[config.mk]
export PLATFORM = ihp-sg13g2
export DESIGN_NAME = bist_controller
export DESIGN_NICKNAME = d
export VERILOG_FILES = /design/src/rtl/bist_controller_pkg.sv /design/src/rtl/bist_controller_pattern_counter.sv /design/src/rtl/bist_controller.sv
export SDC_FILE = /design/constraint.sdc
export NUM_CORES = 1
export LEC_CHECK = 0
export BUFFER_PORTS_ARGS = -buffer_cell sg13g2_buf_2
export CORE_MARGIN = 25
export CORE_UTILIZATION = 39
export CTS_BUF_LIST = sg13g2_buf_2
export DETAILED_ROUTE_END_ITERATION = 12
export SLEW_MARGIN = 20
export SYNTH_ARGS = -nofsm -noshare
export SYNTH_HDL_FRONTEND = slang
export SYNTH_SLANG_ARGS = --single-unit
[constraint.sdc]
create_clock -name clk -period 1.05 [get_ports clk]
set_input_delay 0.105 -clock clk [delete_from_list [all_inputs] [get_ports clk]]
set_output_delay 0.105 -clock clk [all_outputs]
set_load 0.02 [all_outputs]
[src/rtl/bist_controller_pkg.sv]
// Shared definitions for the BIST test sequencer: state encodings and default
// signature parameters used by the controller and anything that observes it.
package bist_controller_pkg;

   typedef enum logic [2:0] {
      BIST_IDLE    = 3'd0,
      BIST_CLEAR   = 3'd1,
      BIST_RUN     = 3'd2,
      BIST_SETTLE  = 3'd3,
      BIST_COMPARE = 3'd4,
      BIST_DONE    = 3'd5
   } bist_state_t;

   localparam int                       DEFAULT_SIG_W      = 4;
   localparam logic [DEFAULT_SIG_W-1:0] DEFAULT_GOLDEN_SIG = 4'hA;

   // True in the states where a new start request may be accepted.
   function automatic logic can_start(input bist_state_t s);
      return (s == BIST_IDLE) || (s == BIST_DONE);
   endfunction

endpackage

[src/rtl/bist_controller_pattern_counter.sv]
// Pattern counter for the BIST run phase: up-counter with synchronous clear,
// advance enable and a terminal flag on the last pattern of the run.
module bist_pattern_counter #(
   parameter int PATTERN_COUNT = 255,
   parameter int CNT_W         = 8
) (
   input  logic             clk,
   input  logic             rst,
   input  logic             clr,
   input  logic             en,
   output logic [CNT_W-1:0] count,
   output logic             terminal
);

   localparam logic [CNT_W-1:0] LAST_CNT = CNT_W'(PATTERN_COUNT - 1);

   always_ff @(posedge clk or posedge rst) begin
      if (rst) begin
         count <= '0;
      end else if (clr) begin
         count <= '0;
      end else if (en) begin
         count <= count + 1'b1;
      end
   end

   assign terminal = (count == LAST_CNT);

endmodule

[src/rtl/bist_controller.sv]
// BIST sequencer: clears the LFSR/MISR datapath, runs a fixed number of pattern
// cycles, lets the MISR settle, then judges the captured signature.
module bist_controller
   import bist_controller_pkg::*;
#(
   parameter int               PATTERN_COUNT = 255,
   parameter int               CNT_W         = 8,
   parameter int               SIG_W         = DEFAULT_SIG_W,
   parameter logic [SIG_W-1:0] GOLDEN_SIG    = SIG_W'(DEFAULT_GOLDEN_SIG)
) (
   input  logic             clk,
   input  logic             rst,
   input  logic             start,
   input  logic             abort,
   input  logic [SIG_W-1:0] sig_in,
   output logic             bist_clr,
   output logic             bist_en,
   output logic             busy,
   output logic             done,
   output logic             pass,
   output logic             fail,
   output logic             aborted,
   output logic [CNT_W-1:0] cycles_run
);

   if (PATTERN_COUNT < 1) begin : g_bad_pattern_count
      $error("bist_controller: PATTERN_COUNT must be at least 1");
   end
   if ((64'd1 << CNT_W) <= 64'(PATTERN_COUNT)) begin : g_bad_cnt_w
      $error("bist_controller: CNT_W too narrow for PATTERN_COUNT");
   end

   bist_state_t      state_reg;
   logic [SIG_W-1:0] sig_reg;
   logic             start_accept;
   logic             cnt_en;
   logic             cnt_terminal;

   assign start_accept = can_start(state_reg) && start && !abort;
   // The counter doubles as cycles_run; gating with abort freezes it on the
   // edge that terminates the run.
   assign cnt_en       = (state_reg == BIST_RUN) && !abort;

   bist_pattern_counter #(
      .PATTERN_COUNT (PATTERN_COUNT),
      .CNT_W         (CNT_W)
   ) u_counter (
      .clk      (clk),
      .rst      (rst),
      .clr      (start_accept),
      .en       (cnt_en),
      .count    (cycles_run),
      .terminal (cnt_terminal)
   );

   always_ff @(posedge clk or posedge rst) begin
      if (rst) begin
         state_reg <= BIST_IDLE;
         bist_clr  <= 1'b0;
         bist_en   <= 1'b0;
         busy      <= 1'b0;
         done      <= 1'b0;
         aborted   <= 1'b0;
         sig_reg   <= '0;
      end else begin
         bist_clr <= 1'b0;
         bist_en  <= 1'b0;
         case (state_reg)
            BIST_IDLE, BIST_DONE: begin
               if (start_accept) begin
                  state_reg <= BIST_CLEAR;
                  bist_clr  <= 1'b1;
                  busy      <= 1'b1;
                  done      <= 1'b0;
                  aborted   <= 1'b0;
                  sig_reg   <= '0;
               end
            end
            BIST_CLEAR, BIST_RUN, BIST_SETTLE, BIST_COMPARE: begin
               if (abort) begin
                  state_reg <= BIST_DONE;
                  busy      <= 1'b0;
                  done      <= 1'b1;
                  aborted   <= 1'b1;
               end else begin
                  case (state_reg)
                     BIST_CLEAR: begin
                        state_reg <= BIST_RUN;
                        bist_en   <= 1'b1;
                     end
                     BIST_RUN: begin
                        if (cnt_terminal) begin
                           state_reg <= BIST_SETTLE;
                        end else begin
                           bist_en <= 1'b1;
                        end
                     end
                     BIST_SETTLE: begin
                        state_reg <= BIST_COMPARE;
                        busy      <= 1'b0;
                     end
                     default: begin
                        state_reg <= BIST_DONE;
                        done      <= 1'b1;
                        sig_reg   <= sig_in;
                     end
                  endcase
               end
            end
            default: begin
               state_reg <= BIST_IDLE;
               busy      <= 1'b0;
               done      <= 1'b0;
               aborted   <= 1'b0;
            end
         endcase
      end
   end

   // Verdict decoded from registered state only; both flags stay low unless done.
   assign pass = done && !aborted && (sig_reg == GOLDEN_SIG);
   assign fail = done && !pass;

endmodule
==> flow_summary.json, run 1 <==
{
  "slew_violations": 0,
  "max_cap_viol_count": 0,
  "critical_path.max_fanout": 6,
  "avgSynthCellArea_um2": 17.2,
  "grt_pass1_vias": 954,
  "diodes": 0,
  "cts_tree": "built",
  "boundaryPins": 23,
  "fp.dieH_um": 121,
  "peakVddDrop_mv": 7.83,
  "fmax_ghz": 1.04,
  "root_buffer": "buf_2",
  "antenna_left": 0,
  "power_mw": 2.54,
  "drv_fanout": 0,
  "dp_cells": 141,
  "crit_path_end_kind": "flip-flop",
  "tapCellCount": 0,
  "required_ps": 1130,
  "routabilityCongestion": 0.497,
  "synth.area.top_cells": "dfrbpq_1 50%, a21oi_1 4.6%, mux2_1 3.7%, nor2_1 3.7%, o21ai_1 3.2%",
  "synth_cell_type_count": 30,
  "grtUsagemetal3_pct": 6.26,
  "skew_ps": 5.69,
  "hold_viol": 0,
  "antenna_found_initial": 0,
  "detail_route.first_pass.iterations": 4,
  "max_stage_delay_ps": 250,
  "critPathSlowestCell": "dfrbpq_1",
  "arrival_ps": 1040,
  "grtUsageTotal_pct": 3.80,
  "synth_seq_cells": 20,
  "synth-seq-area-share_pct": 49.9,
  "placed_area_um2": 2180,
  "core_area_um2": 4770,
  "slew_headroom_pct": 92.1,
  "ctsHoldBuffers": 0,
  "min_period_over_period_pct": 91.8,
  "synthesis.nets": 122,
  "worstPathCellList": "nand4_1, buf_4, nor4_2, xnor2_1, nor2_1",
  "cp-start-kind": "flip-flop",
  "use_metal4_pct": 0,
  "drt_wl_total_mm": 3.70,
  "fin_area_um2": 2280,
  "critPathKind": "reg2reg",
  "syn_inst": 114,
  "io_buffers": 22,
  "cts_sinks": 20,
  "tightest_slew_ps": 197,
  "stdcell_count": 148,
  "rsz0062_at_grt": "no",
  "synth_most_common_cell": "dfrbpq_1",
  "via_per_inst": 5.91,
  "wl_per_cell_um": 25.0,
  "synth_commonest_cells": "20 x dfrbpq_1, 10 x a21oi_1, 10 x nor2_1, 7 x o21ai_1",
  "grt.overflow.total": 0,
  "vias": 874,
  "start_util_pct": 41.2,
  "nNetsFinal": 158,
  "metal2_usage_pct": 9.30,
  "power_leakage_nw": 166,
  "power-per-cell-area_nw_per_um2": 1120,
  "crit_family": "simple AND/OR/NAND/NOR gates",
  "min_period_ps": 964,
  "area_delta_synth_final_pct": 15.9,
  "outcome": "finished clean",
  "netlist_area_um2": 1960,
  "cts_inserted_buffers": 5,
  "cts.path.max_buffers": 2,
  "final_util_pct": 47.8,
  "min_path_type": "in2reg",
  "path_buf_inv": 1,
  "yosysWarningCount": 1,
  "grt_first_pass_wirelength_mm": 6.08,
  "h-tree-depth": 2,
  "route.detailed.drc": 0,
  "grt_max_degree": 9,
  "dp_hpwl_mm": 2.92,
  "die_area_um2": 14600,
  "largest_reg_flops": 8,
  "die_x_um": 121,
  "yosys.area.top_type": "dfrbpq_1",
  "synthFlopType": "dfrbpq_1",
  "cts.clk_slew.worst_paths_ps": 60,
  "rows": 18,
  "drive_above_1_share_pct": 30.4,
  "tns_ps": 0,
  "synth_top_area_share_pct": 49.9,
  "finalSetupViolCount": 0,
  "top_usage_layer": "Metal2",
  "drt_iter0_markers": 65,
  "clk_latency_ps": 190
}
-- power by group --
part,switching (mW),internal (mW)
Combinational,0.433,0.391
Sequential,0.126,1.34
Clock,0.159,0.0948
Total,0.717,1.83
-- final cells by class --
cell class	instances	area, um^2
Sequential cell	20	985
Multi-Input combinational cell	84	911
Clock buffer	5	45.4
Timing Repair Buffer	34	308
Fill cell	287	2490
Inverter	5	27.2
-- placed cells by master, fill, tap and decap left out --
cell type,Yosys,routed
buf_2,2,31
dfrbpq_1,20,17
nor2_1,10,10
a21oi_1,10,10
o21ai_1,7,7
nand2b_1,6,6
and2_1,6,6
buf_1,0,6
inv_1,5,5
nand2_1,5,5
xnor2_1,4,4
nor3_1,4,4
mux2_1,4,4
nor4_2,2,3
nor2b_2,2,3
xor2_1,3,3
dfrbpq_2,0,3
nand4_1,2,2
nand3_1,2,2
and4_1,2,2
or3_1,2,2
a21o_1,2,2
nor2b_1,3,2
buf_4,3,2
and3_1,1,1
or2_1,1,1
nand2b_2,1,1
nor2_2,1,1
nor3_2,1,1
a22oi_1,1,1
nand3b_1,1,1
-- routing by layer --
| metal | up-vias | wire length [um] |
|---|---|---|
| Metal4 | 0 | 13 |
| Metal5 | - | 0 |
| Metal3 | 3 | 1720 |
| Metal2 | 400 | 1960 |
| Metal1 | 471 | - |
-- path summary, 6_finish.rpt --
path                                          from            endpoint  slack (ps)  depth (start not counted)
worst max-delay path            u_counter.count[0]  u_counter.count[6]          90                          5
worst min-delay path                         abort             aborted         140                          3
worst max register to register  u_counter.count[0]  u_counter.count[6]          90                          5
max in group asynchronous                      rst          sig_reg[1]         570                          3
worst min register to register          sig_reg[1]          sig_reg[1]         320                          1
min in group asynchronous                      rst  u_counter.count[3]         270                          2
-- worst register-to-register path, stage delays in order, from the launching register on --
cell and delay (ps):
dfrbpq_1 250, nand4_1 160, buf_4 120, nor4_2 150, xnor2_1 130, nor2_1 50
-- what timing repair did --
item,4_1_cts,5_1_grt
pin swaps,0,2
setup endpoints to repair,1,12
gates resized for setup,1,4
setup buffers,0,2
-- kinds of logic after synthesis --
group	synth area share, %
buf+inv	4.52
mux	3.69
xor+xnor	5.17
simple gates	27.1
flops	49.9
compound gates	9.69
-- stage by stage --
step,setup slack [ps],hold WS [ps]
after floorplan,36.9,221
after global placement,80.5,311
after detailed placement,60.6,314
after CTS,31.8,128
after global routing,13.6,137
final,86.3,138
No activity file was read; power rests on OpenSTA's default activity.
==> run 2, diff against run 1 <==
--- a/config.mk
+++ b/config.mk
@@ -10,6 +10,7 @@
 export CORE_UTILIZATION = 39
 export CTS_BUF_LIST = sg13g2_buf_2
 export DETAILED_ROUTE_END_ITERATION = 12
+export PLACE_DENSITY_LB_ADDON = 0.08
 export SLEW_MARGIN = 20
 export SYNTH_ARGS = -nofsm -noshare
 export SYNTH_HDL_FRONTEND = slang
==> run 2 against run 1 <==
Against the previous run:
- wire length is 0.57% lower
- core utilization is 0.38 points higher
- largest cell class unchanged
- via count rose by 3.4%
==> flow_summary.json, run 2 (synthesized netlist as in run 1, its figures left out) <==
{
  "die_area_um2": 14600,
  "peakVddDrop_mv": 4.93,
  "routabilityCongestion": 0.494,
  "drt_iter0_markers": 43,
  "tapCellCount": 0,
  "wl_metal3_mm": 1.79,
  "root_buffer": "buf_2",
  "antenna_found_initial": 0,
  "dp_hpwl_mm": 2.88,
  "grt_first_pass_wirelength_mm": 5.90,
  "cts_tree": "built",
  "cts_sinks": 20,
  "fillCellCount": 299,
  "fp.dieH_um": 121,
  "die_x_um": 121,
  "h-tree-depth": 2,
  "dp_cells": 145,
  "slew_violations": 0,
  "grt_pass1_vias": 969,
  "layout_commonest_cell": "buf_2",
  "largest_reg_flops": 8,
  "grt_max_degree": 9,
  "cp-start-kind": "flip-flop",
  "route.detailed.drc": 0,
  "grt.overflow.total": 0,
  "stdcell_count": 151,
  "power_mw": 2.57,
  "power_leakage_nw": 163,
  "tns_ps": 0,
  "metal4_length_um": 26,
  "grtUsageTotal_pct": 3.77,
  "tightest_slew_ps": 257,
  "antenna_left": 0,
  "critical_path.max_fanout": 8,
  "cts.path.max_buffers": 2,
  "clk_latency_ps": 190,
  "critPathKind": "reg2reg",
  "fmax_ghz": 0.996,
  "final_cell_mix": "27 x buf_2, 19 x dfrbpq_1, 12 x buf_1",
  "drt_wl_total_mm": 3.68,
  "cts_inserted_buffers": 5,
  "regArea_um2": 982,
  "area_delta_synth_final_pct": 16.8,
  "skew_ps": 9.76,
  "outcome": "finished clean",
  "min_path_type": "in2reg",
  "rows": 18,
  "drv_fanout": 0,
  "via_per_inst": 5.99,
  "drive_above_1_share_pct": 26.5,
  "nNetsFinal": 161,
  "detail_route.first_pass.iterations": 4,
  "max_cap_viol_count": 0,
  "boundaryPins": 23,
  "io_buffers": 22,
  "cts.clk_slew.worst_paths_ps": 60,
  "slew_headroom_pct": 89.7,
  "power-per-cell-area_nw_per_um2": 1120,
  "drt-metal2-wl_mm": 1.86,
  "core_area_um2": 4770,
  "start_util_pct": 41.2,
  "vias": 904,
  "top_layer": "Metal4",
  "diodes": 0,
  "arrival_ps": 1070,
  "min_period_over_period_pct": 95.7,
  "fin_area_um2": 2300,
  "placed_area_um2": 2220,
  "required_ps": 1120,
  "min_period_ps": 1000,
  "multiInputGateArea_um2": 911,
  "ctsHoldBuffers": 0,
  "crit_path_end_kind": "flip-flop",
  "hold_viol": 0,
  "wl_per_cell_um": 24.3,
  "finalSetupViolCount": 0
}
==> run 2: cell count changes in the layout (fill, tap and decap cells not counted) <==
cell | previous run | this run
dfrbpq_1 | 17 | 19
buf_2 | 31 | 27
buf_4 | 2 | 3
buf_1 | 6 | 12
dfrbpq_2 | 3 | 1
==> run 2: final timing paths <==
check | cells after the start | slack, ps | endpoint | start
min in group asynchronous | 2 | 250 | state_reg[0] | rst
setup / recovery | 5 | 50 | u_counter.count[7] | state_reg[1]
setup reg to reg | 5 | 50 | u_counter.count[7] | state_reg[1]
max in group asynchronous | 3 | 520 | u_counter.count[1] | rst
hold reg to reg | 1 | 330 | sig_reg[1] | sig_reg[1]
hold / removal | 3 | 150 | aborted | abort
==> run 2: what timing repair did <==
| item | 4_1_cts | 5_1_grt |
|---|---|---|
| setup buffers | 0 | 1 |
| setup endpoints to repair | 0 | 8 |
| gates resized for setup | 0 | 3 |
==> run 2: critical path, stage by stage (launching register included) <==
cell and delay, ps:
dfrbpq_1 280, nor2b_2 170, nand3_1 120, buf_4 110, or3_1 140, a21oi_1 70
==> run 2: stage by stage <==
stage	utilization [%]	hold WS, ps	setup WS, ps
floorplan	-	221	36.9
global placement	46.5	310	79.6
detailed placement	46.5	312	52.4
CTS	47.5	130	33.3
global route	48.1	156	-6.51
finish	48.1	149	45.6
==> run 2: power by group <==
group	switching (mW)	internal, mW
combinational	0.436	0.414
sequential	0.126	1.33
clock	0.164	0.0950
==> run 2: routing by layer <==
metal,global-route usage (%),vias up
Metal2,8.44,418
Metal1,-,478
Metal4,0,0
Metal5,0,-
Metal3,6.79,8
==> run 2: layout make-up <==
cell class | count | share of cell area, %
Inverter | 5 | 1.19
Sequential cell | 20 | 42.8
Timing Repair Buffer | 37 | 14.4
Multi-Input combinational cell | 84 | 39.7
Clock buffer | 5 | 1.98
==> run 3, diff against run 2 <==
--- a/config.mk
+++ b/config.mk
@@ -6,12 +6,13 @@
 export NUM_CORES = 1
 export LEC_CHECK = 0
 export BUFFER_PORTS_ARGS = -buffer_cell sg13g2_buf_2
-export CORE_MARGIN = 25
+export CORE_MARGIN = 20
 export CORE_UTILIZATION = 39
 export CTS_BUF_LIST = sg13g2_buf_2
 export DETAILED_ROUTE_END_ITERATION = 12
 export PLACE_DENSITY_LB_ADDON = 0.08
-export SLEW_MARGIN = 20
+export SLEW_MARGIN = 15
 export SYNTH_ARGS = -nofsm -noshare
 export SYNTH_HDL_FRONTEND = slang
+export SYNTH_HIERARCHICAL = 1
 export SYNTH_SLANG_ARGS = --single-unit
==> run 3 against run 2 <==
Against the previous run:
- die area decreased by 18%
- area after synthesis down 3.4%
- wire length down 8.3%
- register-to-register slack is essentially flat
- cell count increased by 2.6%
- sequential cell count is the same
==> flow_summary.json, run 3 <==
{
  "drt_iter0_markers": 24,
  "rows": 17,
  "synth_most_common_cell": "dfrbpq_1",
  "fillCellCount": 264,
  "cp-start-kind": "flip-flop",
  "synthesis.nets": 122,
  "hold_viol": 0,
  "netlist_area_um2": 1900,
  "avgSynthCellArea_um2": 16.6,
  "max_stage_delay_ps": 190,
  "rsz0062_at_grt": "yes",
  "min_period_over_period_pct": 96.0,
  "synth-seq-area-share_pct": 51.6,
  "antenna_found_initial": 0,
  "synth_top_area_share_pct": 51.6,
  "critical_path_depth": 6,
  "critPathKind": "reg2reg",
  "diodes": 0,
  "cts_sinks": 20,
  "grt.overflow.total": 0,
  "boundaryPins": 23,
  "layout_commonest_cell": "buf_2",
  "synthFlopType": "dfrbpq_1",
  "die_area_um2": 12000,
  "power_leakage_nw": 150,
  "fp.dieH_um": 110,
  "drv_fanout": 0,
  "grt_first_pass_wirelength_mm": 5.24,
  "clkPwrFrac_pct": 10.5,
  "synth_commonest_cells": "20 x dfrbpq_1, 19 x o21ai_1, 9 x nor2_1, 7 x a21oi_1, 7 x nand2_1",
  "stdcell_count": 155,
  "drt_wl_total_mm": 3.37,
  "core_area_um2": 4470,
  "yosys.area.top_type": "dfrbpq_1",
  "slew_headroom_pct": 91.0,
  "crit_path_end_kind": "flip-flop",
  "drive_above_1_share_pct": 23.9,
  "outcome": "finished clean",
  "path_buf_inv": 1,
  "antenna_left": 0,
  "detail_route.first_pass.iterations": 4,
  "min_path_type": "in2reg",
  "p_int_mw": 1.71,
  "power-per-cell-area_nw_per_um2": 1050,
  "dp_hpwl_mm": 2.72,
  "required_ps": 1120,
  "grt_pass1_vias": 908,
  "routabilityCongestion": 0.483,
  "power.switching_mw": 0.625,
  "root_buffer": "buf_2",
  "placed_area_um2": 2160,
  "peakVddDrop_mv": 6.35,
  "die_x_um": 110,
  "tightest_slew_ps": 226,
  "worstPathCellList": "nand2b_1, nor2_2, nand4_1, buf_2, or3_1, a21oi_2",
  "critical_path.max_fanout": 8,
  "fin_area_um2": 2230,
  "synth.area.top_cells": "dfrbpq_1 52%, o21ai_1 9.1%, nor2_1 3.4%, a21oi_1 3.3%, buf_4 3.1%",
  "finalSetupViolCount": 0,
  "io_buffers": 22,
  "start_util_pct": 42.4,
  "synth_cell_type_count": 24,
  "cts.path.max_buffers": 2,
  "power_frac_comb_pct": 30.2,
  "arrival_ps": 1080,
  "route.detailed.drc": 0,
  "skew_ps": 6.99,
  "fmax_ghz": 0.992,
  "nNetsFinal": 165,
  "clk_latency_ps": 190,
  "grt_max_degree": 9,
  "max_cap_viol_count": 0,
  "wl_per_cell_um": 21.7,
  "h-tree-depth": 2,
  "min_period_ps": 1010,
  "cts_inserted_buffers": 5,
  "final_cell_mix": "29 x buf_2, 19 x o21ai_1, 19 x dfrbpq_1",
  "cts.clk_slew.worst_paths_ps": 60,
  "slew_violations": 0,
  "cts_tree": "built",
  "syn_inst": 114,
  "seqPwrFrac_pct": 59.3,
  "tapCellCount": 0,
  "hold_slack_ps": 77.2,
  "yosysWarningCount": 4,
  "crit_family": "simple AND/OR/NAND/NOR gates",
  "critPathSlowestCell": "dfrbpq_1",
  "postCtsSetupBuffers": 0,
  "grtUsageTotal_pct": 4.04,
  "vias": 905,
  "largest_reg_flops": 8,
  "via_per_inst": 5.84,
  "area_delta_synth_final_pct": 17.5,
  "r2r_cells": 6,
  "ctsHoldBuffers": 0,
  "power.share.switching_pct": 26.7,
  "dp_cells": 150,
  "synth_seq_cells": 20,
  "tns_ps": 0,
  "hold_path_depth": 3
}
==> run 3: cell types whose count changed after synthesis, sizes merged, moves of 3 or more <==
cell   change
and2       -6
mux2       -4
a21oi      -3
nor3       -3
o21ai     +12
nand3      +4
==> run 3: final cells by class <==
class	instances	area [um^2]	share of cell area [%]
sequential	20	982	44.0
clock buffer	5	45.4	2.03
inverter	6	32.7	1.46
timing repair buffer	41	341	15.3
multi-input combinational	83	829	37.2
==> run 3: repair_timing <==
| action | 4_1_cts | 5_1_grt |
|---|---|---|
| endpoints found under the setup margin | 2 | 4 |
| pin swaps | 0 | 3 |
| resized for setup | 1 | 4 |
==> run 3: worst paths after layout <==
kind | start | end | slack [ps]
setup / recovery | state_reg[0] | u_counter/count[5] | 40
hold / removal | sig_in[3] | sig_reg[3] | 80
setup reg to reg | state_reg[0] | u_counter/count[5] | 40
hold reg to reg | sig_reg[0] | sig_reg[0] | 310
max in group asynchronous | rst | state_reg[0] | 610
min in group asynchronous | rst | bist_clr | 260
==> run 3: per-stage QoR <==
stage | total power [mW] | setup WS, ps | util [%]
2_1_floorplan | 1.90 | 22.9 | -
3_3_place_gp | 2.10 | 53.1 | 48.3
3_5_place_dp | 2.12 | 12.7 | 48.3
4_1_cts | 2.36 | 21.5 | 49.3
5_1_grt | 2.48 | -15.4 | 49.9
6_report | 2.34 | 42.3 | 49.9
==> run 3: logic make-up (layout without fill, tap and decap cells) <==
family,Yosys count,in the layout,share of synthesized area [%]
AND/OR/NAND/NOR,48,48,23.3
AO/OA/AOI/OAI,30,30,15.2
buffers and inverters,11,52,6.02
flip-flops,20,20,51.6
XOR/XNOR,5,5,3.82
==> run 3: routing by layer <==
| metal | global-route usage [%] | wire length (um) |
|---|---|---|
| Metal3 | 7.09 | 1630 |
| Metal2 | 9.32 | 1700 |
| Metal4 | 0 | 37 |
| Metal5 | 0 | 0 |
==> run 3: worst min-delay path, stage by stage <==
cell and delay (ps):
buf_2 60, nand3_1 40, o21ai_1 40
==> run 3: power groups by stage <==
stage | registers (mW) | clock network, mW | logic [mW]
2_1_floorplan | 1.44 | 0 | 0.458
3_3_place_gp | 1.40 | 0 | 0.701
3_5_place_dp | 1.41 | 0 | 0.706
4_1_cts | 1.39 | 0.257 | 0.713
5_1_grt | 1.40 | 0.286 | 0.795
6_report | 1.39 | 0.245 | 0.707
